--- src/rtl/etapa_busqueda.sv ---
// MIPS instruction-fetch stage: PC, request/ready fetch handshake, skid buffer and IF/ID register.
// Redirects come from BEQ resolved in EX (highest priority) and J decoded in ID.
module etapa_busqueda #(
   parameter int unsigned         ANCHO_PC   = 32,
   parameter logic [ANCHO_PC-1:0] PC_INICIAL = 32'h0000_0000
) (
   input  logic                clk,
   input  logic                reset,
   input  logic                detener,
   input  logic                branch_tomado,
   input  logic [ANCHO_PC-1:0] destino_branch,
   input  logic                salto,
   output logic                imem_solicitud,
   output logic [ANCHO_PC-1:0] imem_dir,
   input  logic                imem_listo,
   input  logic [ANCHO_PC-1:0] imem_dato,
   output logic [ANCHO_PC-1:0] instruccion_id,
   output logic [ANCHO_PC-1:0] pc_mas4_id,
   output logic                valido_id,
   output logic [5:0]          codigo_operacion,
   output logic [ANCHO_PC-1:0] pc_actual
);

   typedef enum logic [1:0] {StPedir, StRetenido, StDescartar} estado_e;

   estado_e             estado_q, estado_d;
   logic [ANCHO_PC-1:0] pc_q, pc_d;
   logic [ANCHO_PC-1:0] instr_q, instr_d;
   logic [ANCHO_PC-1:0] pm4_q, pm4_d;
   logic                valido_q, valido_d;
   logic [ANCHO_PC-1:0] skid_instr_q, skid_instr_d;
   logic [ANCHO_PC-1:0] skid_pm4_q, skid_pm4_d;
   logic [ANCHO_PC-1:0] dir_pend_q, dir_pend_d;

   logic [ANCHO_PC-1:0] pc_mas4;
   logic [ANCHO_PC-1:0] destino_j;
   logic [ANCHO_PC-1:0] destino;
   logic                salto_ok;
   logic                redirige;

   always_comb begin
      pc_mas4   = pc_q + ANCHO_PC'(4);
      destino_j = {pm4_q[ANCHO_PC-1 -: 4], instr_q[25:0], 2'b00};
      // A J sitting in a stalled or empty IF/ID slot must not redirect.
      salto_ok  = salto & valido_q & ~detener;
      redirige  = branch_tomado | salto_ok;
      destino   = branch_tomado ? destino_branch : destino_j;

      estado_d     = estado_q;
      pc_d         = pc_q;
      instr_d      = instr_q;
      pm4_d        = pm4_q;
      valido_d     = valido_q;
      skid_instr_d = skid_instr_q;
      skid_pm4_d   = skid_pm4_q;
      dir_pend_d   = dir_pend_q;

      unique case (estado_q)
         StPedir: begin
            if (redirige) begin
               pc_d     = destino;
               instr_d  = '0;
               valido_d = 1'b0;
               if (!imem_listo) begin
                  // Request in flight: keep its address until memory answers.
                  dir_pend_d = pc_q;
                  estado_d   = StDescartar;
               end
            end else if (imem_listo) begin
               pc_d = pc_mas4;
               if (detener) begin
                  skid_instr_d = imem_dato;
                  skid_pm4_d   = pc_mas4;
                  estado_d     = StRetenido;
               end else begin
                  instr_d  = imem_dato;
                  pm4_d    = pc_mas4;
                  valido_d = 1'b1;
               end
            end else if (!detener) begin
               instr_d  = '0;
               valido_d = 1'b0;
            end
         end
         StRetenido: begin
            if (redirige) begin
               pc_d     = destino;
               instr_d  = '0;
               valido_d = 1'b0;
               estado_d = StPedir;
            end else if (!detener) begin
               instr_d  = skid_instr_q;
               pm4_d    = skid_pm4_q;
               valido_d = 1'b1;
               estado_d = StPedir;
            end
         end
         StDescartar: begin
            if (branch_tomado) begin
               pc_d = destino_branch;
            end
            if (imem_listo) begin
               estado_d = StPedir;
            end
         end
         default: estado_d = StPedir;
      endcase
   end

   always_ff @(posedge clk) begin
      if (reset) begin
         estado_q     <= StPedir;
         pc_q         <= PC_INICIAL;
         instr_q      <= '0;
         pm4_q        <= '0;
         valido_q     <= 1'b0;
         skid_instr_q <= '0;
         skid_pm4_q   <= '0;
         dir_pend_q   <= '0;
      end else begin
         estado_q     <= estado_d;
         pc_q         <= pc_d;
         instr_q      <= instr_d;
         pm4_q        <= pm4_d;
         valido_q     <= valido_d;
         skid_instr_q <= skid_instr_d;
         skid_pm4_q   <= skid_pm4_d;
         dir_pend_q   <= dir_pend_d;
      end
   end

   assign imem_solicitud   = ~reset & (estado_q != StRetenido);
   assign imem_dir         = (estado_q == StDescartar) ? dir_pend_q : pc_q;
   assign instruccion_id   = instr_q;
   assign pc_mas4_id       = pm4_q;
   assign valido_id        = valido_q;
   assign codigo_operacion = instr_q[ANCHO_PC-1 -: 6];
   assign pc_actual        = pc_q;

endmodule

--- config.mk ---
export PLATFORM = ihp-sg13g2
export DESIGN_NAME = etapa_busqueda
export DESIGN_NICKNAME = d
export VERILOG_FILES = /design/src/rtl/etapa_busqueda.sv
export SDC_FILE = /design/constraint.sdc
export NUM_CORES = 1
export LEC_CHECK = 0
export BUFFER_PORTS_ARGS = -buffer_cell sg13g2_buf_2
export CAP_MARGIN = 30
export CORE_UTILIZATION = 57
export DETAILED_ROUTE_END_ITERATION = 16
export PLACE_DENSITY = 0.9
export SLEW_MARGIN = 0
export SYNTH_ARGS = -nofsm -noshare
export SYNTH_HDL_FRONTEND = slang
export SYNTH_SLANG_ARGS = --single-unit
--- constraint.sdc ---
create_clock -name clk -period 1.66 [get_ports clk]
set_clock_uncertainty 0.1 [all_clocks]
set_input_delay 0.249 -clock clk [delete_from_list [all_inputs] [get_ports clk]]
set_output_delay 0.249 -clock clk [all_outputs]
set_load 0.02 [all_outputs]
==> results of run 1 <==
logic make-up (layout without fill, tap and decap cells):
family          count (synthesis)  count (layout)  synth area share
compound gates                345             345             0.172
xor+xnor                       21              21            0.0151
buf+inv                       216             585            0.0937
flops                         195             195             0.474
mux                            23              23            0.0207
other cells                     1             195          0.000360
simple gates                  514             514             0.223
repair_timing:
action,4_1_cts,5_1_grt
setup buffers,1,4
hold endpoints to repair,37,0
setup endpoints to repair,33,37
pin swaps,0,2
hold buffers,36,0
gates resized for setup,3,19
sequential cells by signal (all words and copies together) (netlist names):
signal	cells
pc_actual	32
instruccion_id	32
skid_instr_q	32
skid_pm4_q	32
dir_pend_q	32
pc_mas4_id	32
valido_id	1
estado_q	2
Yosys cell counts:
master	number	area [µm²]
and2_1	18	163
nor4_2	9	196
o21ai_1	129	1170
nand3_1	67	608
nand2_1	194	1410
xnor2_1	15	218
buf_8	13	307
buf_16	1	45.4
nor3_1	28	254
buf_1	87	631
or3_1	4	50.8
mux2_1	23	417
and4_1	9	131
nand4_1	32	348
or4_1	2	29.0
buf_4	13	189
a221oi_1	40	581
nand3b_1	7	88.9
buf_2	44	399
a21oi_1	123	1120
xor2_1	6	87.1
nor2_2	1	10.9
nor2_1	96	697
dfrbpq_1	195	9550
and3_1	11	140
inv_1	58	316
tiehi	1	7.26
or2_1	6	54.4
and4_2	1	16.3
nor2b_1	9	81.6
nand2b_1	4	36.3
a21o_1	13	165
nor4_1	14	152
nor3_2	2	32.7
a22oi_1	40	434
per-layer routing:
layer | global-route usage | vias up
Metal5 | 0 | -
Metal4 | 0.0230 | 16
Metal3 | 0.212 | 711
Metal2 | 0.354 | 5460
Metal1 | - | 5647
report_power, final:
| group | switching [W] | internal, W | total (W) |
|---|---|---|---|
| Combinational | 0.000784 | 0.000470 | 0.00125 |
| Sequential | 0.0000997 | 0.00658 | 0.00668 |
| Clock | 0.00148 | 0.00287 | 0.00435 |
final cells by class:
class	count	area share
clock inverters	3	0.000627
multi-input cells	903	0.336
repair buffers	475	0.173
clock buffers	49	0.0577
tie cells	195	0.0543
flip-flops and latches	195	0.367
inverters	58	0.0121
worst max-delay path: stages (launching register included):
cell and delay, ns:
dfrbpq_2 0.19, nor2b_2 0.16, buf_2 0.13, buf_8 0.09, mux2_2 0.21, buf_8 0.10
through the flow:
stage | utilization | TNS, ns | power (W) | cell area [µm²] | hold WS (ns)
after floorplan | - | 0 | 0.00742 | 21500 | 0.178
after detailed placement | 0.684 | 0 | 0.00788 | 23800 | 0.185
after global routing | 0.750 | -0.0396 | 0.0126 | 26100 | 0.00713
final | 0.750 | 0 | 0.0123 | 26100 | 0.0257
after CTS | 0.745 | 0 | 0.0122 | 25900 | 0.00490
after global placement | 0.684 | 0 | 0.00784 | 23800 | 0.180
worst max path at each step:
stage | startpoint | endpoint | slack, ns | cells past startpoint
6_report | estado_q[1] | imem_dir[4] | 0.06 | 5
5_1_grt | pc_actual[3] | pc_actual[23] | -0.03 | 8
4_1_cts | estado_q[1] | imem_dir[21] | 0.02 | 6
3_5_place_dp | branch_tomado | skid_instr_q[27] | 0.03 | 7
3_3_place_gp | branch_tomado | skid_instr_q[10] | 0.08 | 7
2_1_floorplan | pc_actual[5] | pc_mas4_id[27] | 0.18 | 9
==> results.sh, run 1 <==
export IMPL_status="finished, violations left"
export IMPL_violations="max-fanout violations"
export IMPL_hold_end="pc_actual[12]"
export IMPL_tritoncts="built"
export IMPL_p_per_area_nw_per_um2=472
export IMPL_fin_crit_sh=0.964
export IMPL_cp_arrival_ns=1.25
export IMPL_grt_pass1_wl_um=81600
export IMPL_cap_violations=0
export IMPL_netlist_instances=1315
export IMPL_wl_metal3_um=22600
export IMPL_wl_metal4_um=5310
export IMPL_cp_end_kind="output port"
export IMPL_dr_pass1_iters=5
export IMPL_start_util=0.579
export IMPL_core_um2=34800
export IMPL_grt_max_degree=17
export IMPL_multi_input_area_um2=8750
export IMPL_reg2reg_depth=8
export IMPL_slew_violations=0
export IMPL_hold_depth=3
export IMPL_crit_fanout=8
export IMPL_overflow=0
export IMPL_cts_htree_levels=5
export IMPL_max_freq_mhz=625
export IMPL_r2r_end="pc_actual[19]"
export IMPL_dpl_cell_count=1785
export IMPL_highest_layer="Metal5"
export IMPL_hold_class="input port to flip-flop"
export IMPL_setup_violations=0
export IMPL_num_tap_cells=0
export IMPL_fin_ws_ns=0.0590
export IMPL_fillers=1475
export IMPL_ys_seq_area_frac=0.474
export IMPL_pre_cts_slack_ns=0.0314
export IMPL_vdd_drop_max_v=0.0130
export IMPL_min_period_ns=1.60
export IMPL_fanout_violations=1
export IMPL_num_nets_final=1947
export IMPL_dr_first_iter_drc_count=1190
export IMPL_die_area_um2=49700
export IMPL_drc=0
export IMPL_vias_per_cell=6.30
export IMPL_cts_root_buffer="buf_8"
export IMPL_syn_area_per_cell_um2=15.3
export IMPL_die_height_um=223
export IMPL_ys_seq_elements=195
export IMPL_clkTransAtPathRegs_ns=0.03
export IMPL_synthDistinctLibCells=35
export IMPL_power_leakage_nw=732
export IMPL_gp_congestion=0.560
export IMPL_vias=11834
export IMPL_track_usage=0.143
export IMPL_drt_total_wl_um=54600
export IMPL_crit_type="flip-flop to output port"
export IMPL_die_w_um=223
export IMPL_final_antenna_net_count=0
export IMPL_worstMarginPinSlew_ns=0.348
export IMPL_pin_count=206
export IMPL_io_buffers=205
export IMPL_rows=49
export IMPL_critPathRequiredTime_ns=1.31
export IMPL_final_common_cell="buf_2"
export IMPL_mostFrequentLayoutCells="buf_2 (233), tiehi (195), nand2_1 (193), dfrbpq_1 (192), buf_1 (185)"
export IMPL_area_delta_synth_final_pct=29.4
export IMPL_n_antenna_cell=0
export IMPL_startpoint_type="flip-flop"
export IMPL_grt_pass1_vias=11369
export IMPL_numCtsBuffers=49
export IMPL_relSlewSlack=0.861
export IMPL_yosys_warnings=1
export IMPL_finalHoldViolCount=0
export IMPL_insertion_delay_ns=0.37
export IMPL_metal2Wirelength_um=26500
export IMPL_dp_hpwl_um=42800
export IMPL_ff2ff_setup_slack_ns=0.07
export IMPL_cts_sinks=195
export IMPL_ff_latch_area_um2=9560
export IMPL_drive_gt1_frac=0.175
export IMPL_r2r_start="pc_actual[5]"
export IMPL_antenna_found_initial=0
export IMPL_fin_cells=1878
export IMPL_synth_area_um2=20100
export IMPL_hp_start="destino_branch[12]"
export IMPL_wl_per_cell_um=29.1
export IMPL_clock_path_buffers=3
(Power assumes the default switching activity.)
==> run 2: changes to the inputs <==
--- a/config.mk
+++ b/config.mk
@@ -10,6 +10,7 @@
 export CORE_UTILIZATION = 57
 export DETAILED_ROUTE_END_ITERATION = 16
 export PLACE_DENSITY = 0.9
+export RECOVER_POWER = 100
 export SLEW_MARGIN = 0
 export SYNTH_ARGS = -nofsm -noshare
 export SYNTH_HDL_FRONTEND = slang
==> run 2 against run 1 <==
Net effect: the flow still finishes with violations (max-fanout violations); hold slack gained 0.00064 ns; clock power is essentially flat; sequential share of layout area rose by 0.40 points; largest power group unchanged; total power decreased by 0.34%; register-to-register slack got worse by 0.03 ns; highest routed layer unchanged; critical path depth grew 2; global-route usage did not move; design area fell by 1.1%; die area unchanged; critical endpoint is now dir_pend_q[27]; setup slack worse by 0.014 ns; count of clock-buffer cells in the layout did not move.
==> results.sh, run 2 (synthesis results as in run 1) <==
export IMPL_vias=11868
export IMPL_power_leakage_nw=728
export IMPL_max_freq_mhz=619
export IMPL_finalSetupTns_ns=0
export IMPL_die_height_um=223
export IMPL_finalHoldViolCount=0
export IMPL_grt_pass1_wl_um=81600
export IMPL_tritoncts="built"
export IMPL_num_tap_cells=0
export IMPL_rows=49
export IMPL_dr_pass1_iters=5
export IMPL_vias_per_cell=6.32
export IMPL_cts_sinks=195
export IMPL_relSlewSlack=0.855
export IMPL_fanout_violations=1
export IMPL_drive_gt1_frac=0.106
export IMPL_grt_pass1_vias=11369
export IMPL_setup_violations=0
export IMPL_hold_depth=3
export IMPL_numCtsBuffers=49
export IMPL_violations="max-fanout violations"
export IMPL_dr_first_iter_drc_count=1114
export IMPL_ff_latch_area_um2=9560
export IMPL_clkTransAtPathRegs_ns=0.03
export IMPL_area_delta_synth_final_pct=28.0
export IMPL_hold_class="input port to flip-flop"
export IMPL_drt_total_wl_um=54500
export IMPL_cap_violations=0
export IMPL_start_util=0.579
export IMPL_multi_input_area_um2=8730
export IMPL_critPathRequiredTime_ns=1.80
export IMPL_mostFrequentLayoutCells="buf_1 (310), tiehi (195), nand2_1 (193), dfrbpq_1 (192), o21ai_1 (129)"
export IMPL_p_per_area_nw_per_um2=475
export IMPL_wl_per_cell_um=29.0
export IMPL_slew_violations=0
export IMPL_io_buffers=205
export IMPL_insertion_delay_ns=0.37
export IMPL_crit_fanout=7
export IMPL_antenna_found_initial=0
export IMPL_min_period_ns=1.62
export IMPL_dpl_cell_count=1785
export IMPL_num_nets_final=1947
export IMPL_n_antenna_cell=0
export IMPL_fin_cells=1878
export IMPL_cts_root_buffer="buf_8"
export IMPL_grt_max_degree=17
export IMPL_utilization=0.742
export IMPL_drc=0
export IMPL_startpoint_type="flip-flop"
export IMPL_track_usage=0.143
export IMPL_gp_congestion=0.560
export IMPL_worstMarginPinSlew_ns=0.364
export IMPL_final_antenna_net_count=0
export IMPL_cts_htree_levels=5
export IMPL_crit_type="flip-flop to flip-flop"
export IMPL_reg2reg_depth=7
export IMPL_fin_hold_ws_ns=0.0263
export IMPL_dp_hpwl_um=42800
export IMPL_cp_end_kind="flip-flop"
export IMPL_die_w_um=223
export IMPL_overflow=0
export IMPL_cp_arrival_ns=1.76
export IMPL_die_area_um2=49700
export IMPL_status="finished, violations left"
export IMPL_fin_crit_sh=0.973
export IMPL_core_um2=34800
export IMPL_total_power_w=0.0122
export IMPL_vdd_drop_max_v=0.0129
export IMPL_pin_count=206
export IMPL_clock_path_buffers=3
export IMPL_fillers=1544
export IMPL_final_common_cell="buf_1"
==> run 2: what timing repair did <==
item	in CTS	in global routing
hold buffers	36	0
gates resized for setup	3	19
endpoints found under the hold margin	37	0
setup buffers	1	4
pin swaps	0	2
cloned	0	0
setup endpoints to repair	33	37
==> run 2: critical path, stage by stage, from the launching register on <==
cell      delay [ns]
dfrbpq_1        0.23
nand3b_1        0.20
a21o_1          0.24
nor2_1          0.24
buf_2           0.21
buf_2           0.13
nand2_1         0.06
a21oi_1         0.08
==> run 2: per-layer routing <==
metal   track usage  wire [µm]
Metal4       0.0230       5560
Metal2        0.354      26100
Metal5            0        137
Metal3        0.212      22700
==> run 2: layout make-up <==
type | instances | area share
Tie cell | 195 | 0.0549
Inverter | 58 | 0.0122
Sequential cell | 195 | 0.371
Timing Repair Buffer | 475 | 0.164
Clock buffer | 49 | 0.0584
Multi-Input combinational cell | 903 | 0.339
Clock inverter | 3 | 0.000633
==> run 2: report_power, final <==
| group | switching (W) | total [W] | internal [W] |
|---|---|---|---|
| clock | 0.00148 | 0.00434 | 0.00287 |
| sequential | 0.0000984 | 0.00668 | 0.00658 |
| combinational | 0.000784 | 0.00122 | 0.000439 |
==> run 2: path summary, 6_finish.rpt <==
kind,from,end,slack (ns)
worst min-delay path,destino_branch[12],pc_actual[12],0.03
worst max-delay path,valido_id,dir_pend_q[27],0.04
worst max register to register,valido_id,dir_pend_q[27],0.04
worst min register to register,pc_mas4_id[25],pc_mas4_id[25],0.19
==> run 2: metrics by stage <==
stage,setup slack (ns),cell area (µm²)
final,0.0448,25800
after CTS,0.0164,25900
after floorplan,0.180,21500
after global routing,-0.0266,25800
after global placement,0.0799,23800
after detailed placement,0.0314,23800
==> run 3: changes to the inputs <==
--- a/config.mk
+++ b/config.mk
@@ -9,7 +9,7 @@
 export CAP_MARGIN = 30
 export CORE_UTILIZATION = 57
 export DETAILED_ROUTE_END_ITERATION = 16
-export PLACE_DENSITY = 0.9
+export PLACE_DENSITY_LB_ADDON = 0.1
 export RECOVER_POWER = 100
 export SLEW_MARGIN = 0
 export SYNTH_ARGS = -nofsm -noshare
==> run 3 against run 2 <==
Net effect: setup slack gained 0.023 ns; the flow still finishes with violations (max-fanout violations); highest routed layer unchanged; via count down 3.0%; combinational power about the same; sequential power barely moved; clock power hardly changed; die area did not move; design area grew 0.96%; global-route usage down 0.19 points.
==> results.sh, run 3 (synthesis results as in run 1) <==
export IMPL_status="finished, violations left"
export IMPL_violations="max-fanout violations"
export IMPL_crit_fanout=7
export IMPL_placed_cell_area_um2=23900
export IMPL_cp_arrival_ns=1.74
export IMPL_area_delta_synth_final_pct=29.3
export IMPL_core_um2=34800
export IMPL_min_period_ns=1.59
export IMPL_rsz0062_at_grt="true"
export IMPL_grt_pass1_wl_um=80400
export IMPL_drt_total_wl_um=53200
export IMPL_drc=0
export IMPL_fanout_violations=1
export IMPL_fillers=1650
export IMPL_antenna_found_initial=0
export IMPL_die_height_um=223
export IMPL_n_antenna_cell=0
export IMPL_power_leakage_nw=696
export IMPL_cts_sinks=195
export IMPL_rows=49
export IMPL_start_util=0.579
export IMPL_dr_pass1_iters=5
export IMPL_hold_class="input port to flip-flop"
export IMPL_fin_ws_ns=0.0681
export IMPL_setup_violations=0
export IMPL_relSlewSlack=0.884
export IMPL_cts_htree_levels=5
export IMPL_slew_violations=0
export IMPL_wl_metal3_um=22900
export IMPL_pre_cts_slack_ns=0.00884
export IMPL_grt_pass1_vias=11250
export IMPL_die_area_um2=49700
export IMPL_total_power_w=0.0123
export IMPL_insertion_delay_ns=0.39
export IMPL_fin_hold_ws_ns=0.0314
export IMPL_mostFrequentLayoutCells="buf_1 (256), tiehi (195), nand2_1 (193), dfrbpq_1 (190), buf_2 (170)"
export IMPL_cap_violations=0
export IMPL_dp_hpwl_um=41900
export IMPL_cp_end_kind="flip-flop"
export IMPL_num_tap_cells=0
export IMPL_final_antenna_net_count=0
export IMPL_wl_metal4_um=4000
export IMPL_worstMarginPinSlew_ns=0.290
export IMPL_finalHoldViolCount=0
export IMPL_clock_path_buffers=3
export IMPL_drive_gt1_frac=0.141
export IMPL_die_w_um=223
export IMPL_tritoncts="built"
export IMPL_grt_max_degree=17
export IMPL_vdd_drop_max_v=0.0212
export IMPL_startpoint_type="flip-flop"
export IMPL_wl_per_cell_um=28.2
export IMPL_numCtsBuffers=49
export IMPL_dpl_cell_count=1793
export IMPL_track_usage=0.141
export IMPL_io_buffers=205
export IMPL_vias=11514
export IMPL_overflow=0
export IMPL_metal2Wirelength_um=26300
export IMPL_final_common_cell="buf_1"
export IMPL_fin_cells=1889
export IMPL_max_freq_mhz=628
export IMPL_dr_first_iter_drc_count=1035
export IMPL_vias_per_cell=6.10
export IMPL_gp_congestion=0.543
export IMPL_pin_count=206
export IMPL_critPathRequiredTime_ns=1.81
export IMPL_fin_crit_sh=0.959
export IMPL_fin_area_um2=26000
export IMPL_p_per_area_nw_per_um2=471
export IMPL_crit_type="flip-flop to flip-flop"
export IMPL_cts_root_buffer="buf_8"
export IMPL_clkTransAtPathRegs_ns=0.03
export IMPL_num_nets_final=1958
==> run 3: cell count changes in the layout (fill, tap and decap cells not counted), moves of 2 or more <==
cell | before | now
buf_4 | 5 | 10
dfrbpq_2 | 3 | 5
mux2_2 | 2 | 0
buf_2 | 110 | 170
buf_1 | 310 | 256
dfrbpq_1 | 192 | 190
mux2_1 | 21 | 23
==> run 3: final timing paths <==
path                     startpoint             end  slack (ns)  cells after the start
setup reg to reg        estado_q[1]  pc_mas4_id[16]        0.07                      7
hold reg to reg       pc_mas4_id[8]   pc_mas4_id[8]        0.19                      2
hold / removal    destino_branch[4]    pc_actual[4]        0.03                      3
setup / recovery        estado_q[1]  pc_mas4_id[16]        0.07                      7
==> run 3: repair_timing <==
action                                 CTS  global route
setup endpoints to repair               31            52
endpoints found under the hold margin   35             0
setup buffers                            2             7
gates resized for setup                  6            22
hold buffers                            35             0
pin swaps                                0             3
==> run 3: through the flow <==
step | TNS, ns | utilization
floorplan | 0 | -
global placement | 0 | 0.686
detailed placement | 0 | 0.686
CTS | 0 | 0.747
global route | -0.00619 | 0.749
finish | 0 | 0.749
==> run 3: final cells by class <==
type,count,area (µm²),share of cell area
flip-flops and latches,195,9560,0.367
clock buffers,49,1500,0.0578
inverters,58,316,0.0121
multi-input cells,903,8720,0.335
clock inverters,3,16.3,0.000627
tie cells,195,1420,0.0544
repair buffers,486,4490,0.173
==> run 3: layer usage <==
layer,share of wire,GRT usage
Metal5,0.00086,0
Metal2,0.49,0.356
Metal4,0.075,0.00964
Metal3,0.43,0.214
==> run 3: critical path: stages, from the launching register on <==
cell and delay [ns]:
dfrbpq_2 0.18, buf_1 0.13, or2_1 0.20, nor4_2 0.25, buf_8 0.15, nand2_1 0.22
buf_2 0.17, o21ai_1 0.09
==> run 3: power breakdown <==
part | internal (W) | switching [W]
registers | 0.00658 | 0.0000991
clock network | 0.00287 | 0.00148
logic | 0.000465 | 0.000773
